The PDK used here is IHP SG13G2 with a modified .lib file: the timing, capacitance and power values were changed, while the .lef, .gds and wire RC files are unchanged. All results below are for the modified .lib, and differ from what the original PDK gives.

<file path="config.mk">
export PLATFORM = ihp-sg13g2
export DESIGN_NAME = reset_sequencer
export DESIGN_NICKNAME = d
export VERILOG_FILES = /design/src/rtl/reset_sequencer.sv
export SDC_FILE = /design/constraint.sdc
export NUM_CORES = 1
export LEC_CHECK = 0
export ABC_AREA = 1
export CAP_MARGIN = 0
export CORE_AREA = 18 18 81 84
export DETAILED_ROUTE_END_ITERATION = 12
export DIE_AREA = 0 0 99 102
export DONT_BUFFER_PORTS = 1
export LIB_FILES = /design/modified/sg13g2_stdcell_typ_1p20V_25C.lib
export PLACE_DENSITY_LB_ADDON = 0.1
export SLEW_MARGIN = 10
export SYNTH_ARGS = -nofsm -noshare
export SYNTH_HDL_FRONTEND = slang
export SYNTH_SLANG_ARGS = --single-unit
</file>
<file path="constraint.sdc">
create_clock -name clk -period 2.2 [get_ports clk]
set_input_delay 0.44 -clock clk [delete_from_list [all_inputs] [get_ports clk]]
set_output_delay 0.44 -clock clk [all_outputs]
set_load 0.01 [all_outputs]
</file>
<file path="src/rtl/reset_sequencer.sv">
// Board reset conditioner: async-assert / sync-deassert of rst, then staggered release of
// CHANNELS reset outputs GAP cycles apart, plus a soft-reset pulse. Define RESET_SEQ_ACK_EN for ack gating.
module reset_sequencer #(
  parameter int STAGES      = 4,
  parameter int CHANNELS    = 3,
  parameter int GAP         = 16,
  parameter int MIN_PULSE   = 8,
  parameter int ACK_TIMEOUT = 1024
) (
  input  logic                clk,
  input  logic                rst,
  input  logic                soft_rst,
  output logic [CHANNELS-1:0] rst_out,
  output logic                ready
`ifdef RESET_SEQ_ACK_EN
  ,
  input  logic [CHANNELS-1:0] ack,
  output logic                ack_err
`endif
);

  localparam int CNT_TOP = (GAP > MIN_PULSE) ? GAP : MIN_PULSE;
  localparam int CNT_W   = (CNT_TOP > 1) ? $clog2(CNT_TOP) : 1;
  localparam int IDX_W   = (CHANNELS > 1) ? $clog2(CHANNELS) : 1;
  localparam logic [CNT_W-1:0] GAP_LAST   = CNT_W'(GAP - 1);
  localparam logic [CNT_W-1:0] PULSE_LAST = CNT_W'(MIN_PULSE - 1);
  localparam logic [IDX_W-1:0] IDX_LAST   = IDX_W'(CHANNELS - 1);

  typedef enum logic [1:0] {S_HOLD, S_GAP, S_RUN, S_PULSE} state_t;

  state_t              state_q, state_d;
  logic [CNT_W-1:0]    cnt_q, cnt_d;
  logic [IDX_W-1:0]    idx_q, idx_d;
  logic [CHANNELS-1:0] rst_out_q, rst_out_d;
  logic                ready_q, ready_d;

  // Deassertion synchroniser: a zero walks through the chain once rst is low.
  logic [STAGES-1:0] chain_q, chain_d;
  logic              rst_c;

  assign chain_d = {chain_q[STAGES-2:0], 1'b0};
  assign rst_c   = chain_q[STAGES-1];

  always_ff @(posedge clk or posedge rst) begin
    if (rst) chain_q <= '1;
    else     chain_q <= chain_d;
  end

  logic waiting;

`ifdef RESET_SEQ_ACK_EN
  localparam int TO_W = (ACK_TIMEOUT > 1) ? $clog2(ACK_TIMEOUT) : 1;
  localparam logic [TO_W-1:0] TO_LAST = TO_W'(ACK_TIMEOUT - 1);

  logic [CHANNELS-1:0] ack_prev;
  logic [TO_W-1:0]     tcnt_q, tcnt_d;
  logic                ackd_q, ackd_d;
  logic                ack_err_q, ack_err_d;

  // Channel 0 has no predecessor, so its gate is always open.
  assign ack_prev[0] = 1'b1;
  generate
    for (genvar gi = 1; gi < CHANNELS; gi++) begin : g_ack_prev
      assign ack_prev[gi] = ack[gi-1];
    end
  endgenerate

  assign waiting = !ackd_q && !ack_prev[idx_q];
  assign ack_err = ack_err_q;
`else
  assign waiting = 1'b0;
`endif

  logic go_pulse;
  assign go_pulse = soft_rst && ((state_q == S_GAP) || (state_q == S_RUN));

  always_comb begin
    state_d   = state_q;
    cnt_d     = cnt_q;
    idx_d     = idx_q;
    rst_out_d = rst_out_q;
    ready_d   = ready_q;
`ifdef RESET_SEQ_ACK_EN
    tcnt_d    = tcnt_q;
    ackd_d    = ackd_q;
    ack_err_d = ack_err_q;
`endif
    if (go_pulse) begin
      state_d   = S_PULSE;
      rst_out_d = '1;
      ready_d   = 1'b0;
      cnt_d     = '0;
`ifdef RESET_SEQ_ACK_EN
      tcnt_d    = '0;
      ackd_d    = 1'b0;
`endif
    end else begin
      case (state_q)
        S_HOLD: begin
          rst_out_d = '1;
          ready_d   = 1'b0;
          if (!rst_c) begin
            state_d = S_GAP;
            cnt_d   = '0;
            idx_d   = '0;
          end
        end
        S_GAP: begin
          if (waiting) begin
`ifdef RESET_SEQ_ACK_EN
            // A missing ack is flagged but never stalls the sequence for good.
            tcnt_d = tcnt_q + TO_W'(1);
            if (tcnt_q == TO_LAST) begin
              ack_err_d = 1'b1;
              ackd_d    = 1'b1;
              tcnt_d    = '0;
            end
`endif
          end else begin
`ifdef RESET_SEQ_ACK_EN
            ackd_d = 1'b1;
`endif
            if (cnt_q == GAP_LAST) begin
              rst_out_d[idx_q] = 1'b0;
              cnt_d            = '0;
`ifdef RESET_SEQ_ACK_EN
              ackd_d = 1'b0;
              tcnt_d = '0;
`endif
              if (idx_q == IDX_LAST) begin
                state_d = S_RUN;
                ready_d = 1'b1;
              end else begin
                idx_d = idx_q + IDX_W'(1);
              end
            end else begin
              cnt_d = cnt_q + CNT_W'(1);
            end
          end
        end
        S_RUN: begin
          rst_out_d = '0;
          ready_d   = 1'b1;
        end
        S_PULSE: begin
          rst_out_d = '1;
          ready_d   = 1'b0;
          // The minimum hold is measured from the fall of soft_rst.
          if (soft_rst) begin
            cnt_d = '0;
          end else if (cnt_q == PULSE_LAST) begin
            state_d = S_GAP;
            cnt_d   = '0;
            idx_d   = '0;
          end else begin
            cnt_d = cnt_q + CNT_W'(1);
          end
        end
        default: state_d = S_HOLD;
      endcase
    end
  end

  always_ff @(posedge clk or posedge rst) begin
    if (rst) begin
      state_q   <= S_HOLD;
      cnt_q     <= '0;
      idx_q     <= '0;
      rst_out_q <= '1;
      ready_q   <= 1'b0;
`ifdef RESET_SEQ_ACK_EN
      tcnt_q    <= '0;
      ackd_q    <= 1'b0;
      ack_err_q <= 1'b0;
`endif
    end else begin
      state_q   <= state_d;
      cnt_q     <= cnt_d;
      idx_q     <= idx_d;
      rst_out_q <= rst_out_d;
      ready_q   <= ready_d;
`ifdef RESET_SEQ_ACK_EN
      tcnt_q    <= tcnt_d;
      ackd_q    <= ackd_d;
      ack_err_q <= ack_err_d;
`endif
    end
  end

  assign rst_out = rst_out_q;
  assign ready   = ready_q;

endmodule
</file>
<file path="ihp-sg13g2_excerpts/config.mk">
# Some lines of ihp-sg13g2/config.mk
# A value set with ?= is a default, which the design's own settings replace.
export DONT_USE_CELLS += \
sg13g2_lgcp_1 \
sg13g2_sighold \
sg13g2_slgcp_1 \
sg13g2_dfrbp_2
export CORE_MARGIN ?= 17.5
export PLACE_DENSITY ?= 0.65
export MIN_ROUTING_LAYER    ?= Metal2
export MAX_ROUTING_LAYER    ?= Metal5
</file>
<file path="ihp-sg13g2_excerpts/tech.lef">
# Some lines of ihp-sg13g2/lef/sg13g2_tech.lef
LAYER Metal2
  TYPE ROUTING ;
  DIRECTION VERTICAL ;
  PITCH 0.48 ;
  WIDTH 0.20 ;
END Metal2
LAYER Metal3
  TYPE ROUTING ;
  DIRECTION HORIZONTAL ;
  PITCH 0.42 ;
  WIDTH 0.20 ;
END Metal3
LAYER Metal4
  TYPE ROUTING ;
  DIRECTION VERTICAL ;
  PITCH 0.48 ;
  WIDTH 0.20 ;
END Metal4
LAYER Metal5
  TYPE ROUTING ;
  DIRECTION HORIZONTAL ;
  PITCH 0.42 ;
  WIDTH 0.20 ;
END Metal5
# Some lines of ihp-sg13g2/lef/sg13g2_stdcell.lef
SITE CoreSite
  CLASS CORE ;
  SIZE 0.48 BY 3.78 ;
END CoreSite
</file>
<file path="ihp-sg13g2_excerpts/setRC.tcl">
# Some lines of ihp-sg13g2/setRC.tcl
# Resistance in kohm and capacitance in pF, per um of wire. Final timing uses extracted values instead.
set_layer_rc -layer Metal2 -resistance 2.53519E-03 -capacitance 1.69121E-04
set_layer_rc -layer Metal3 -resistance 1.54329E-03 -capacitance 1.82832E-04
set_layer_rc -layer Metal4 -resistance 6.31424E-04 -capacitance 1.66454E-04
set_layer_rc -layer Metal5 -resistance 6.84051E-04 -capacitance 8.57431E-05
set_wire_rc -signal -resistance 2.07259E-03 -capacitance 1.73072E-04
set_wire_rc -clock -resistance 2.48603E-03 -capacitance 1.44812E-04
</file>
<file path="ihp-sg13g2_excerpts/modified/cells.lib">
/* modified .lib: these are not the original PDK's values */
/* Excerpt of the modified library that the flow read. Cells: for some kinds of gate, the type with
   the most total area after synthesis of the first run. Some cells of the worst setup path after
   synthesis of the first run are included. Delay tables are given for some arcs of that path, cut
   to the rows and columns near its slews and loads. The other tables are samples, cut to their
   first index points. Everything else is left out. */
/* /design/modified/sg13g2_stdcell_typ_1p20V_25C.lib (modified) */
library (sg13g2_stdcell_typ_1p20V_25C) {
  delay_model : table_lookup;
  capacitive_load_unit (1,pf);
  leakage_power_unit : "1pW";
  time_unit : "1ns";
  voltage_unit : "1V";
  input_threshold_pct_fall : 50;
  input_threshold_pct_rise : 50;
  nom_voltage : 1.2;
  output_threshold_pct_fall : 50;
  output_threshold_pct_rise : 50;
  slew_lower_threshold_pct_fall : 20;
  slew_lower_threshold_pct_rise : 20;
  slew_upper_threshold_pct_fall : 80;
  slew_upper_threshold_pct_rise : 80;
  power_lut_template (POWER_7x7ds1) {
    variable_1 : input_transition_time;
    variable_2 : total_output_net_capacitance;
  }
  lu_table_template (TIMING_DELAY_7x7ds1) {
    variable_1 : input_net_transition;
    variable_2 : total_output_net_capacitance;
  }
  power_lut_template (passive_POWER_7x1ds1) {
    variable_1 : input_transition_time;
  }
  cell (sg13g2_a21oi_1) {
    area : 9.072;
    cell_leakage_power : 99.595;
    pin (Y) {
      direction : "output";
      function : "!((A1*A2)+B1)";
      max_capacitance : 0.3;
      timing () {
        related_pin : "A1";
        timing_sense : negative_unate;
        timing_type : combinational;
        cell_rise (TIMING_DELAY_7x7ds1) {
          index_1 ("0.0186, 0.0966, 0.174");
          index_2 ("0.001, 0.0234");
          values ( \
            "0.0436265, 0.166194", \
            "0.0675625, 0.196381", \
            "0.080665, 0.22176" \
          );
        }
        cell_fall (TIMING_DELAY_7x7ds1) {
          index_1 ("0.0186, 0.0966, 0.174, 0.3294");
          index_2 ("0.001, 0.0234, 0.039");
          values ( \
            "0.0367231, 0.124878, 0.184422", \
            "0.0638283, 0.163947, 0.224029", \
            "0.0807857, 0.198309, 0.261734", \
            "0.104276, 0.252729, 0.326604" \
          );
        }
      }
      internal_power () {
        related_pin : "B1";
        rise_power (POWER_7x7ds1) {
          index_1 ("0.0186, 0.0966");
          index_2 ("0.001, 0.0234");
          values ( \
            "0.00165358, 0.00198351", \
            "0.00160976, 0.00180001" \
          );
        }
      }
    }
    pin (A1) {
      direction : "input";
      capacitance : 0.00310434;
    }
    pin (A2) {
      direction : "input";
      capacitance : 0.00314097;
    }
    pin (B1) {
      direction : "input";
      capacitance : 0.00296464;
    }
  }
  cell (sg13g2_dfrbpq_1) {
    area : 48.9888;
    cell_leakage_power : 536.042;
    pin (Q) {
      direction : "output";
      function : "IQ";
      max_capacitance : 0.3;
      timing () {
        related_pin : "CLK";
        timing_sense : non_unate;
        timing_type : rising_edge;
        cell_rise (TIMING_DELAY_7x7ds1) {
          index_1 ("0.0186, 0.0966");
          index_2 ("0.001, 0.0234, 0.039");
          values ( \
            "0.14537, 0.206047, 0.246331", \
            "0.180311, 0.241523, 0.281915" \
          );
        }
      }
    }
    pin (CLK) {
      direction : "input";
      capacitance : 0.0034344;
      internal_power () {
        rise_power (passive_POWER_7x1ds1) {
          index_1 ("0.0186, 0.0966, 0.174");
          values ( \
            "0.0107154, 0.0103407, 0.0103663" \
          );
        }
      }
    }
    pin (D) {
      direction : "input";
      capacitance : 0.00176033;
    }
    pin (RESET_B) {
      direction : "input";
      capacitance : 0.00630746;
    }
    ff (IQ,IQN) {
      clear : "RESET_B'";
      clocked_on : "CLK";
      next_state : "D";
    }
  }
  cell (sg13g2_inv_1) {
    area : 5.4432;
    cell_leakage_power : 61.1131;
    pin (Y) {
      direction : "output";
      function : "!(A)";
      max_capacitance : 0.3;
      timing () {
        related_pin : "A";
        timing_sense : negative_unate;
        timing_type : combinational;
        cell_fall (TIMING_DELAY_7x7ds1) {
          index_1 ("0.0186, 0.0966, 0.174");
          index_2 ("0.001, 0.0234");
          values ( \
            "0.0312176, 0.113273", \
            "0.0623042, 0.185025", \
            "0.0791387, 0.238475" \
          );
        }
      }
    }
    pin (A) {
      direction : "input";
      capacitance : 0.00321154;
    }
  }
  cell (sg13g2_nand2_1) {
    area : 7.2576;
    cell_leakage_power : 56.0595;
    pin (Y) {
      direction : "output";
      function : "!(A*B)";
      max_capacitance : 0.3;
      timing () {
        related_pin : "A";
        timing_sense : negative_unate;
        timing_type : combinational;
        cell_rise (TIMING_DELAY_7x7ds1) {
          index_1 ("0.0186, 0.0966, 0.174");
          index_2 ("0.001, 0.0234");
          values ( \
            "0.0343042, 0.131159", \
            "0.0659955, 0.195565", \
            "0.0818107, 0.246595" \
          );
        }
      }
    }
    pin (A) {
      direction : "input";
      capacitance : 0.00337654;
    }
    pin (B) {
      direction : "input";
      capacitance : 0.0034844;
    }
  }
  cell (sg13g2_nor2_1) {
    area : 7.2576;
    cell_leakage_power : 60.5342;
    pin (Y) {
      direction : "output";
      function : "!(A+B)";
      max_capacitance : 0.3;
      internal_power () {
        related_pin : "B";
        rise_power (POWER_7x7ds1) {
          index_1 ("0.0186, 0.0966, 0.174");
          index_2 ("0.001, 0.0234");
          values ( \
            "0.00244761, 0.00290542", \
            "0.00235621, 0.00262787", \
            "0.00252505, 0.00260363" \
          );
        }
      }
    }
    pin (A) {
      direction : "input";
      capacitance : 0.00307109;
    }
    pin (B) {
      direction : "input";
      capacitance : 0.00294825;
    }
  }
  cell (sg13g2_nor3_1) {
    area : 9.072;
    pin (Y) {
      direction : "output";
      function : "!(A+B+C)";
      max_capacitance : 0.3;
      timing () {
        related_pin : "A";
        timing_sense : negative_unate;
        timing_type : combinational;
        cell_rise (TIMING_DELAY_7x7ds1) {
          index_1 ("0.0966, 0.174");
          index_2 ("0.001, 0.0234");
          values ( \
            "0.114621, 0.339342", \
            "0.132016, 0.363645" \
          );
        }
      }
    }
    pin (A) {
      direction : "input";
      capacitance : 0.00304109;
    }
    pin (B) {
      direction : "input";
      capacitance : 0.00305248;
    }
    pin (C) {
      direction : "input";
      capacitance : 0.00292775;
    }
  }
  cell (sg13g2_o21ai_1) {
    area : 9.072;
    cell_leakage_power : 86.1152;
    pin (Y) {
      direction : "output";
      function : "!((A1+A2)*B1)";
      max_capacitance : 0.3;
      timing () {
        related_pin : "A1";
        timing_sense : negative_unate;
        timing_type : combinational;
        cell_rise (TIMING_DELAY_7x7ds1) {
          index_1 ("0.0186, 0.0966, 0.174");
          index_2 ("0.001, 0.0234");
          values ( \
            "0.0882308, 0.295188", \
            "0.12586, 0.337962", \
            "0.150327, 0.37457" \
          );
        }
      }
    }
    pin (A1) {
      direction : "input";
      capacitance : 0.00424815;
    }
    pin (A2) {
      direction : "input";
      capacitance : 0.00420916;
    }
    pin (B1) {
      direction : "input";
      capacitance : 0.00404413;
    }
  }
  cell (sg13g2_tiehi) {
    area : 7.2576;
    cell_leakage_power : 40.6463;
    pin (L_HI) {
      direction : "output";
      function : "1";
    }
  }
  cell (sg13g2_xor2_1) {
    area : 14.5152;
    cell_leakage_power : 114.587;
    pin (X) {
      direction : "output";
      function : "(A^B)";
      max_capacitance : 0.3;
      timing () {
        related_pin : "A";
        timing_sense : non_unate;
        timing_type : combinational;
        cell_rise (TIMING_DELAY_7x7ds1) {
          index_1 ("0.0186, 0.0966");
          index_2 ("0.001, 0.0234");
          values ( \
            "0.0557899, 0.181134", \
            "0.0829726, 0.212579" \
          );
        }
      }
    }
    pin (A) {
      direction : "input";
      capacitance : 0.00689432;
    }
    pin (B) {
      direction : "input";
      capacitance : 0.00616273;
    }
  }
}
</file>
Results with the modified .lib:
======== The excerpt's cells in the synthesized netlist of the first run ========
cells by type
  cell             count  area of all instances (µm²)
  dfrbpq_1         16     783.8
  a21oi_1          19     172.4
  nor2_1           20     145.2
  inv_1            22     119.8
  nor3_1           10     90.7
  nand2_1          5      36.3
  xor2_1           1      14.5
  o21ai_1          1      9.1
  tiehi            1      7.3
  other types (6)  8      90.6
  all cells        103    1469.6

======== Worst setup path after synthesis of the first run, arc by arc ========
Ideal clock, no wire load.
launch
  path kind ............................... input to register
  arrival at the input port ............... 0.4400 ns
arcs
  cell     pins     transitions   input slew (ns)  fanout  output load (pF)  arc delay (ns)
  inv_1    A -> Y   rise -> fall  0.0000           4       0.0158            0.0715
  a21oi_1  A1 -> Y  fall -> rise  0.0780           3       0.0094            0.1097
  inv_1    A -> Y   rise -> fall  0.0995           6       0.0183            0.1586
  nor3_1   A -> Y   fall -> rise  0.1176           2       0.0062            0.1715
  a21oi_1  A1 -> Y  rise -> fall  0.1358           1       0.0018            0.0762
end of the path
  arrival time ............................ 1.0274 ns
  required time ........................... 2.0809 ns
  slack ................................... 1.0536 ns

Results with the modified .lib:
==> results of run 1 <==
-- cell type report --
| class | count | area [µm²] | area share, % |
|---|---|---|---|
| Clock buffer | 5 | 45.36 | 2.966 |
| Inverter | 23 | 130.6 | 8.541 |
| Multi-Input combinational cell | 63 | 547.9 | 35.82 |
| Sequential cell | 16 | 783.8 | 51.25 |
| Tie cell | 1 | 7.258 | 0.4745 |
| Timing Repair Buffer | 2 | 14.52 | 0.9490 |
-- flip-flops by register name (all words and copies together) (netlist names) --
register,count
chain_q,4
ready,1
rst_out,3
idx_q,2
cnt_q,4
state_q,2
-- synth_stat cells --
cell type / number / share of area [%]
nand2_1: 5 / 2.5
inv_1: 22 / 8.1
a21oi_1: 19 / 12
nor3_1: 10 / 6.2
inv_4: 1 / 0.74
dfrbpq_1: 16 / 53
nor3_2: 1 / 1.1
nor2b_1: 1 / 0.62
a22oi_1: 2 / 1.5
nand2_2: 1 / 0.74
o21ai_1: 1 / 0.62
nor2_1: 20 / 9.9
xor2_1: 1 / 0.99
tiehi: 1 / 0.49
nor2_2: 2 / 1.5
-- worst max-delay path, cell delays in order, from the launching register on --
cell and delay, ps:
dfrbpq_1 270, inv_4 70, nor2_2 180, nand2_2 180, nor2_2 180, nor2_1 100
nor2_1 80, nor2_1 50
-- power groups by stage --
stage | registers, mW | logic, mW | clock network, mW
2_1_floorplan | 0.560 | 0.248 | 0
3_3_place_gp | 0.577 | 0.304 | 0
3_5_place_dp | 0.578 | 0.302 | 0
4_1_cts | 0.568 | 0.307 | 0.112
5_1_grt | 0.578 | 0.357 | 0.125
6_report | 0.568 | 0.308 | 0.106
-- per-stage QoR --
step	total power, mW	hold slack [ps]	area, µm²	setup slack, ps
final	0.9823	185.0	1530	968.0
after global routing	1.060	199.8	1530	825.1
after CTS	0.9861	189.4	1530	957.6
after detailed placement	0.8797	175.4	1484	910.4
after global placement	0.8803	173.8	1484	942.6
after floorplan	0.8083	171.5	1470	1028
-- logic make-up after synthesis --
family / Yosys count
simple gates: 40
compound gates: 22
xor+xnor: 1
other cells: 1
flops: 16
buf+inv: 23
-- metal layers --
layer   up-vias  part of all wire (%)
Metal1      351                     -
Metal3        8                    43
Metal5        -                     0
Metal2      313                    54
Metal4        0                   2.3
-- how the worst max path moves through the flow --
stage                     depth (start not counted)  startpoint    endpoint
final                                             7  state_q[0]       ready
after floorplan                                   1         rst  chain_q[0]
after global placement                            6    soft_rst       ready
after global routing                              7  state_q[0]       ready
after detailed placement                          5    soft_rst  state_q[0]
after CTS                                         7  state_q[0]       ready
==> summary.md, run 1 <==
| Metric | Value |
|---|---|
| Iteration-0 DRC Markers | 57 |
| Fin crit period | 1232 ps |
| Metal3 wire length | 990 µm |
| Area growth from synthesis to layout | 4.074% |
| Crit Path Max Fanout | 7 |
| Xor and xnor fraction of the mapped netlist area | 0.9877% |
| Final Non-Filler Cells | 110 |
| TritonCTS clock tree | done |
| Post-route DRC | 0 |
| WL/cell | 20.70 µm |
| Die height | 102 µm |
| Most frequent cells in the layout | inv_1, nor2_1, a21oi_1 |
| Sw Ratio | 34.40% |
| CP Data Arrival Time | 1430 ps |
| Rows | 17 |
| Worst reg2reg path endpoint | ready |
| Max_slew headroom | 85.12% |
| Initial antenna violation count | 0 |
| Data required, critical path | 2400 ps |
| Metal3 GRT Util | 5.871% |
| Post-synthesis compound-gate area fraction | 13.82% |
| Hold EP | chain_q[2] |
| Seq/Total Area, Yosys | 53.34% |
| RSZ-0062 raised after global routing | no |
| Standard cell core area | 0.004010 mm² |
| Max-fanout violation count | 0 |
| Worst r2r src | state_q[0] |
| Peak VDD IR | 3.338 mV |
| Crit start category | flip-flop |
| CP endpoint kind | flip-flop |
| R2R depth | 7 |
| Final net count | 115 |
| Worst Tran Pin Value | 373.2 ps |
| Initial Util | 36.65% |
| Post_cts resized | 0 |
| Max Slew Vio Count | 0 |
| FILL cells | 261 |
| Die ar. | 0.01010 mm² |
| Worst-path clk slew | 90 ps |
| Via total after detailed routing | 672 |
| Max cap viols | 0 |
| Pwr Density | 642.2 mW/mm² |
| Yosys warning count | 1 |
| Hold_sp | chain_q[1] |
| Num CTS Buffers | 5 |
| Antenna cell count | 0 |
| Status | finished, final reports clean |
| CTS Buffer Depth | 2 |
| Commonest non-fill, non-tap cell in the layout | inv_1 |
| Hold Path Stages | 0 |
| DRT Metal2 WL | 1.233 mm |
| Switching power | 0.3379 mW |
| Final ANT Viol Nets | 0 |
| Total GRT Usage | 3.650% |
| TritonRoute pass-1 iters | 4 |
| Setup Buffers After CTS | 0 |
| Syn_area_per_cell | 14.27 µm² |
| Syn_nets | 106 |
| Flop pwr share | 57.8% |
| CP Class | flip-flop to flip-flop |
| DRT Wirelength | 2.277 mm |
| Multiplexer share of the synthesized area | 0% |
| Post-Synthesis Cells | 103 |
| Logic gate share of total power | 31.4% |
| Worst skew pair latency | 310 ps |
| Hold Path Class | flip-flop to flip-flop |
| Internal power | 0.6443 mW |
| Setup Viol. Count Final | 0 |
| DR vias/cell | 6.109 |
| Clk_skew | 7.690 ps |
| Clk sinks | 16 |
| Hpwl dp | 1.713 mm |
| Clk pwr share | 10.8% |
| Final setup TNS | 0 ps |
| Grt ovf | 0 |
| CTS root buf | buf_2 |
| CTS Hold Bufs | 0 |
| Vias in the first global route | 629 |
| Largest net degree at the start of global routing | 8 |
| Final hold vios | 0 |
| DR WL Metal4 | 53 µm |
| Metal4 GRT Util | 0% |
| FF+latch count, synth | 16 |
| Simple-Gate Fraction of Synth Area | 22.47% |
| Fmax | 811.7 MHz |
| Final Cycle Share | 56.00% |
| Cells after DPL | 105 |
| R2R Setup Slk | 970 ps |
| Most Crowded Layer GR | Metal2 |
| Share of cells above drive strength 1 | 9.091% |
| First-pass GRT wire length | 3.772 mm |
| Leakage dissipation | 115.8 nW |
| RePlAce Congestion | 0.4548 |
| Number of buffers added on ports | 0 |
| Die W | 99 µm |
| Main combinational cell family by area after synthesis | simple AND/OR/NAND/NOR gates |
| Synth cell types | 15 |
| Final core occ | 38.14% |
| Tap cells | 0 |
| Metal2 Track Usage GR | 9.027% |
| Post-synthesis cell area | 0.001470 mm² |
| H-tree depth | 2 |
| # IOs | 7 |
Power figures use the tool's default switching activity.
==> inputs of run 2 (changes only) <==
==> constraint.sdc (replaced) <==
create_clock -name clk -period 1.22 [get_ports clk]
set_input_delay 0.244 -clock clk [delete_from_list [all_inputs] [get_ports clk]]
set_output_delay 0.244 -clock clk [all_outputs]
set_load 0.01 [all_outputs]
Results with the modified .lib:
==> run 2 against run 1 <==
Against the previous run:
- power grew 84%
- sequential share of layout area shrank 1.8 points
- global-route usage is essentially flat
- die area is the same
- clock skew shrank 0.58 ps
- combinational power grew 91%
- design area grew 4.2%
- count of clock-buffer cells in the layout is the same
- register-to-register slack lost 840 ps
- fmax grew 12%
- flip-flop and latch count is the same
- first-iteration DRC count shrank 39%
- critical endpoint is now rst_out[2]
- largest power group unchanged
==> summary.md, run 2 (synthesized netlist as in run 1, its figures left out) <==
| Metric | Value |
|---|---|
| Status | finished, final reports clean |
| Data required, critical path | 1430 ps |
| Max_slew headroom | 90.29% |
| CP Data Arrival Time | 1310 ps |
| TritonCTS clock tree | done |
| Max cap viols | 0 |
| Clk_skew | 7.107 ps |
| Final Cycle Share | 89.85% |
| Fmax | 912.3 MHz |
| TritonRoute pass-1 iters | 4 |
| WL/cell | 19.31 µm |
| Grt ovf | 0 |
| Initial Util | 36.65% |
| Die height | 102 µm |
| Commonest non-fill, non-tap cell in the layout | inv_1 |
| Worst skew pair latency | 320 ps |
| Setup Viol. Count Final | 0 |
| CP Class | flip-flop to flip-flop |
| # IOs | 7 |
| Max-fanout violation count | 0 |
| RePlAce Congestion | 0.4550 |
| Worst-path clk slew | 80 ps |
| First-pass GRT wire length | 3.808 mm |
| H-tree depth | 2 |
| Max Slew Vio Count | 0 |
| CTS Hold Bufs | 0 |
| Initial antenna violation count | 0 |
| Cells after DPL | 105 |
| Post-route DRC | 0 |
| RSZ-0062 raised after global routing | yes |
| Largest net degree at the start of global routing | 9 |
| Standard cell core area | 0.004010 mm² |
| DR vias/cell | 5.851 |
| CTS root buf | buf_2 |
| Die W | 99 µm |
| Final setup TNS | 0 ps |
| Final hold vios | 0 |
| Crit Path Max Fanout | 7 |
| Leakage dissipation | 112.0 nW |
| Worst Tran Pin Value | 243.4 ps |
| Final Non-Filler Cells | 114 |
| Iteration-0 DRC Markers | 35 |
| Num CTS Buffers | 5 |
| Hpwl dp | 1.617 mm |
| Antenna cell count | 0 |
| Die ar. | 0.01010 mm² |
| Tap cells | 0 |
| Area growth from synthesis to layout | 8.395% |
| Share of cells above drive strength 1 | 15.79% |
| Crit start category | flip-flop |
| Most frequent cells in the layout | inv_1, nor2_1, a21oi_1 |
| DRT Wirelength | 2.201 mm |
| CTS Buffer Depth | 2 |
| Number of buffers added on ports | 0 |
| Vias in the first global route | 672 |
| Hold Path Class | input pin to flip-flop |
| Peak VDD IR | 6.972 mV |
| Via total after detailed routing | 667 |
| Fin crit period | 1096 ps |
| CP endpoint kind | flip-flop |
| Total GRT Usage | 3.619% |
| Pwr Density | 1133 mW/mm² |
| Rows | 17 |
| Clk sinks | 16 |
| Final ANT Viol Nets | 0 |
| Final net count | 119 |
-- run 2: layout make-up --
| class | instances | area, µm² |
|---|---|---|
| clock buffer | 5 | 45.36 |
| timing repair buffer | 6 | 61.69 |
| fill | 270 | 2417 |
| multi-input combinational | 63 | 558.8 |
| sequential | 16 | 787.5 |
| inverter | 23 | 132.5 |
| tie | 1 | 7.258 |
-- run 2: per-layer routing --
metal / vias up / track usage [%] / routed length [µm]
Metal5: - / 0 / 0
Metal4: 0 / 0 / 65
Metal3: 12 / 5.388 / 957
Metal2: 295 / 9.497 / 1177
Metal1: 360 / - / -
-- run 2: path summary, 6_finish.rpt --
path,start,to,slack (ps),cells after the start
hold reg to reg,chain_q[2],chain_q[3],180,0
setup reg to reg,state_q[0],rst_out[2],120,7
max in group asynchronous,rst,cnt_q[2],670,2
min in group asynchronous,rst,chain_q[1],260,1
setup / recovery,state_q[0],rst_out[2],120,7
hold / removal,soft_rst,cnt_q[0],90,3
-- run 2: stage by stage --
stage	worst slack (ps)	area (µm²)	power (mW)	utilization, %	hold WS [ps]
after CTS	11.16	1548	1.778	38.60	68.21
final	123.9	1593	1.805	39.73	88.03
after floorplan	223.0	1470	1.458	-	171.5
after global placement	15.91	1502	1.591	37.47	172.8
after detailed placement	36.61	1502	1.584	37.47	173.9
after global routing	-5.356	1593	1.963	39.73	71.77
-- run 2: worst max-delay path, stage by stage, from the launching register on --
cell	delay, ps
dfrbpq_2	240
inv_4	60
nor2_2	130
nand2_2	170
nor2_2	190
nor3_1	80
a21oi_1	70
inv_1	60
-- run 2: power by group --
group	switching [mW]	internal (mW)
Sequential	0.108	0.916
Combinational	0.378	0.210
Clock	0.130	0.0620
-- run 2: repair_timing --
item                                   in CTS  in global routing
setup buffers                               0                  4
setup endpoints to repair                   0                  9
resized for setup                           0                  6
endpoints found under the hold margin       0                  0
==> inputs of run 3 (changes only) <==
--- a/config.mk
+++ b/config.mk
@@ -12,6 +12,7 @@
 export DIE_AREA = 0 0 99 102
 export DONT_BUFFER_PORTS = 1
 export LIB_FILES = /design/modified/sg13g2_stdcell_typ_1p20V_25C.lib
+export MAX_ROUTING_LAYER = Metal4
 export PLACE_DENSITY_LB_ADDON = 0.1
 export SLEW_MARGIN = 10
 export SYNTH_ARGS = -nofsm -noshare
Results with the modified .lib:
==> run 3 against run 2 <==
Against the previous run:
- sequential power about the same
- non-clock buffer count unchanged
- design area unchanged
- global-route usage up 1.4 points
- routed wire length up 0.77%
- critical endpoint is now rst_out[1]
- worst hold slack worse by 9.2 ps
- critical path type unchanged
- register-to-register slack about the same
- sequential share of layout area unchanged
- via count up 1.3%
- power up 0.24%
- fmax down 0.40%
- first-iteration DRC count down 29%
==> summary.md, run 3 (synthesized netlist as in run 1, its figures left out) <==
| Metric | Value |
|---|---|
| First-pass GRT wire length | 3.852 mm |
| Final setup TNS | 0 ps |
| Max_slew headroom | 90.29% |
| Metal3 wire length | 949 µm |
| H-tree depth | 2 |
| Tap cells | 0 |
| Grt ovf | 0 |
| CTS Hold Bufs | 0 |
| Worst-path clk slew | 90 ps |
| Final net count | 119 |
| Initial antenna violation count | 0 |
| Status | finished, final reports clean |
| # IOs | 7 |
| DRT Wirelength | 2.218 mm |
| Largest net degree at the start of global routing | 9 |
| Hold_sp | soft_rst |
| Vias in the first global route | 683 |
| DRT Metal2 WL | 1.227 mm |
| R2R Setup Slk | 120 ps |
| Max cap viols | 0 |
| CP endpoint kind | flip-flop |
| Max-fanout violation count | 0 |
| Num CTS Buffers | 5 |
| CTS Buffer Depth | 2 |
| RSZ-0062 raised after global routing | yes |
| Most frequent cells in the layout | inv_1, nor2_1, a21oi_1 |
| Most used cell, CP | nor2_2 |
| Die height | 102 µm |
| TritonRoute pass-1 iters | 4 |
| DR WL Metal4 | 42 µm |
| RePlAce Congestion | 0.5598 |
| Via total after detailed routing | 676 |
| CP Data Arrival Time | 1320 ps |
| CP Class | flip-flop to flip-flop |
| Worst Tran Pin Value | 243.4 ps |
| Initial Util | 36.65% |
| Worst r2r src | state_q[0] |
| Clk_skew | 7.963 ps |
| Peak VDD IR | 6.968 mV |
| Pre-CTS setup slack | 36.61 ps |
| Standard cell core area | 0.004010 mm² |
| Total GRT Usage | 5.025% |
| Fin crit period | 1101 ps |
| Worst path max stage delay | 240 ps |
| CTS root buf | buf_2 |
| Final Cycle Share | 90.21% |
| Commonest non-fill, non-tap cell in the layout | inv_1 |
| Worst reg2reg path endpoint | rst_out[1] |
| Worst skew pair latency | 320 ps |
| Crit start category | flip-flop |
| Post-route DRC | 0 |
| Iteration-0 DRC Markers | 25 |
| Pwr Density | 1136 mW/mm² |
| Die ar. | 0.01010 mm² |
| R2R depth | 7 |
| Leakage dissipation | 112.0 nW |
| FILL cells | 270 |
| Rows | 17 |
| Share of cells above drive strength 1 | 15.79% |
| Die W | 99 µm |
| Antenna cell count | 0 |
| TritonCTS clock tree | done |
| Number of buffers added on ports | 0 |
| Fin worst setup slack | 119.5 ps |
| Max Slew Vio Count | 0 |
| DR vias/cell | 5.930 |
| Hold Path Class | input pin to flip-flop |
| Fmax | 908.6 MHz |
| Hpwl dp | 1.617 mm |
| Hold EP | cnt_q[0] |
| CP max-delay cell | dfrbpq_2 |
| Data required, critical path | 1440 ps |
| WL/cell | 19.46 µm |
| Clk sinks | 16 |
| Crit Path Max Fanout | 7 |
| Setup Viol. Count Final | 0 |
| Area growth from synthesis to layout | 8.395% |
| Smallest hold slack | 78.86 ps |
| Crit-path cells | inv_4 > nor2_2 > nand2_2 > nor2_2 > nor3_1 > a21oi_1 > inv_1 |
| Final ANT Viol Nets | 0 |
| Final hold vios | 0 |
| Hold Path Stages | 3 |
-- run 3: how the worst max path moves through the flow --
stage          startpoint    endpoint  cells past startpoint
2_1_floorplan  state_q[0]       ready                      7
5_1_grt          cnt_q[1]    idx_q[1]                      6
3_5_place_dp   state_q[0]  state_q[1]                      7
3_3_place_gp   state_q[0]  state_q[1]                      7
4_1_cts        state_q[0]       ready                      7
6_report       state_q[0]  rst_out[1]                      7
-- run 3: report_power, final --
| part | total [mW] | internal [mW] | switching (mW) |
|---|---|---|---|
| registers | 1.03 | 0.916 | 0.109 |
| clock network | 0.194 | 0.0619 | 0.132 |
| logic | 0.590 | 0.210 | 0.379 |
| total | 1.81 | 1.19 | 0.621 |
-- run 3: area by class of cell --
type	instances	area [µm²]	share of cell area, %
Sequential cell	16	787.5	49.43
Timing Repair Buffer	6	61.69	3.872
Multi-Input combinational cell	63	558.8	35.08
Tie cell	1	7.258	0.4556
Clock buffer	5	45.36	2.847
Inverter	23	132.5	8.314
-- run 3: worst max-delay path, delay by kind of cell (launching register included) --
kind	cells	cell delay [ps]
buffers and inverters	2	120
flip-flops	1	240
AND/OR/NAND/NOR	4	570
AO/OA/AOI/OAI	1	70
-- run 3: routing by layer --
| metal | share of wire, % | vias up | GRT usage [%] |
|---|---|---|---|
| Metal4 | 1.9 | 0 | 0 |
| Metal1 | - | 360 | - |
| Metal3 | 43 | 10 | 5.351 |
| Metal5 | 0 | - | - |
| Metal2 | 55 | 306 | 9.638 |
-- run 3: per-stage QoR --
stage | instances | utilization (%) | area, µm² | power, mW
finish | 114 | 39.73 | 1593 | 1.809
global route | 114 | 39.73 | 1593 | 1.965
CTS | 110 | 38.60 | 1548 | 1.778
detailed placement | 105 | 37.47 | 1502 | 1.584
global placement | 105 | 37.47 | 1502 | 1.591
floorplan | 103 | - | 1470 | 1.458
-- run 3: repair_timing --
| item | 4_1_cts | 5_1_grt |
|---|---|---|
| setup buffers | 0 | 4 |
| setup endpoints to repair | 0 | 9 |
| gates resized for setup | 0 | 6 |
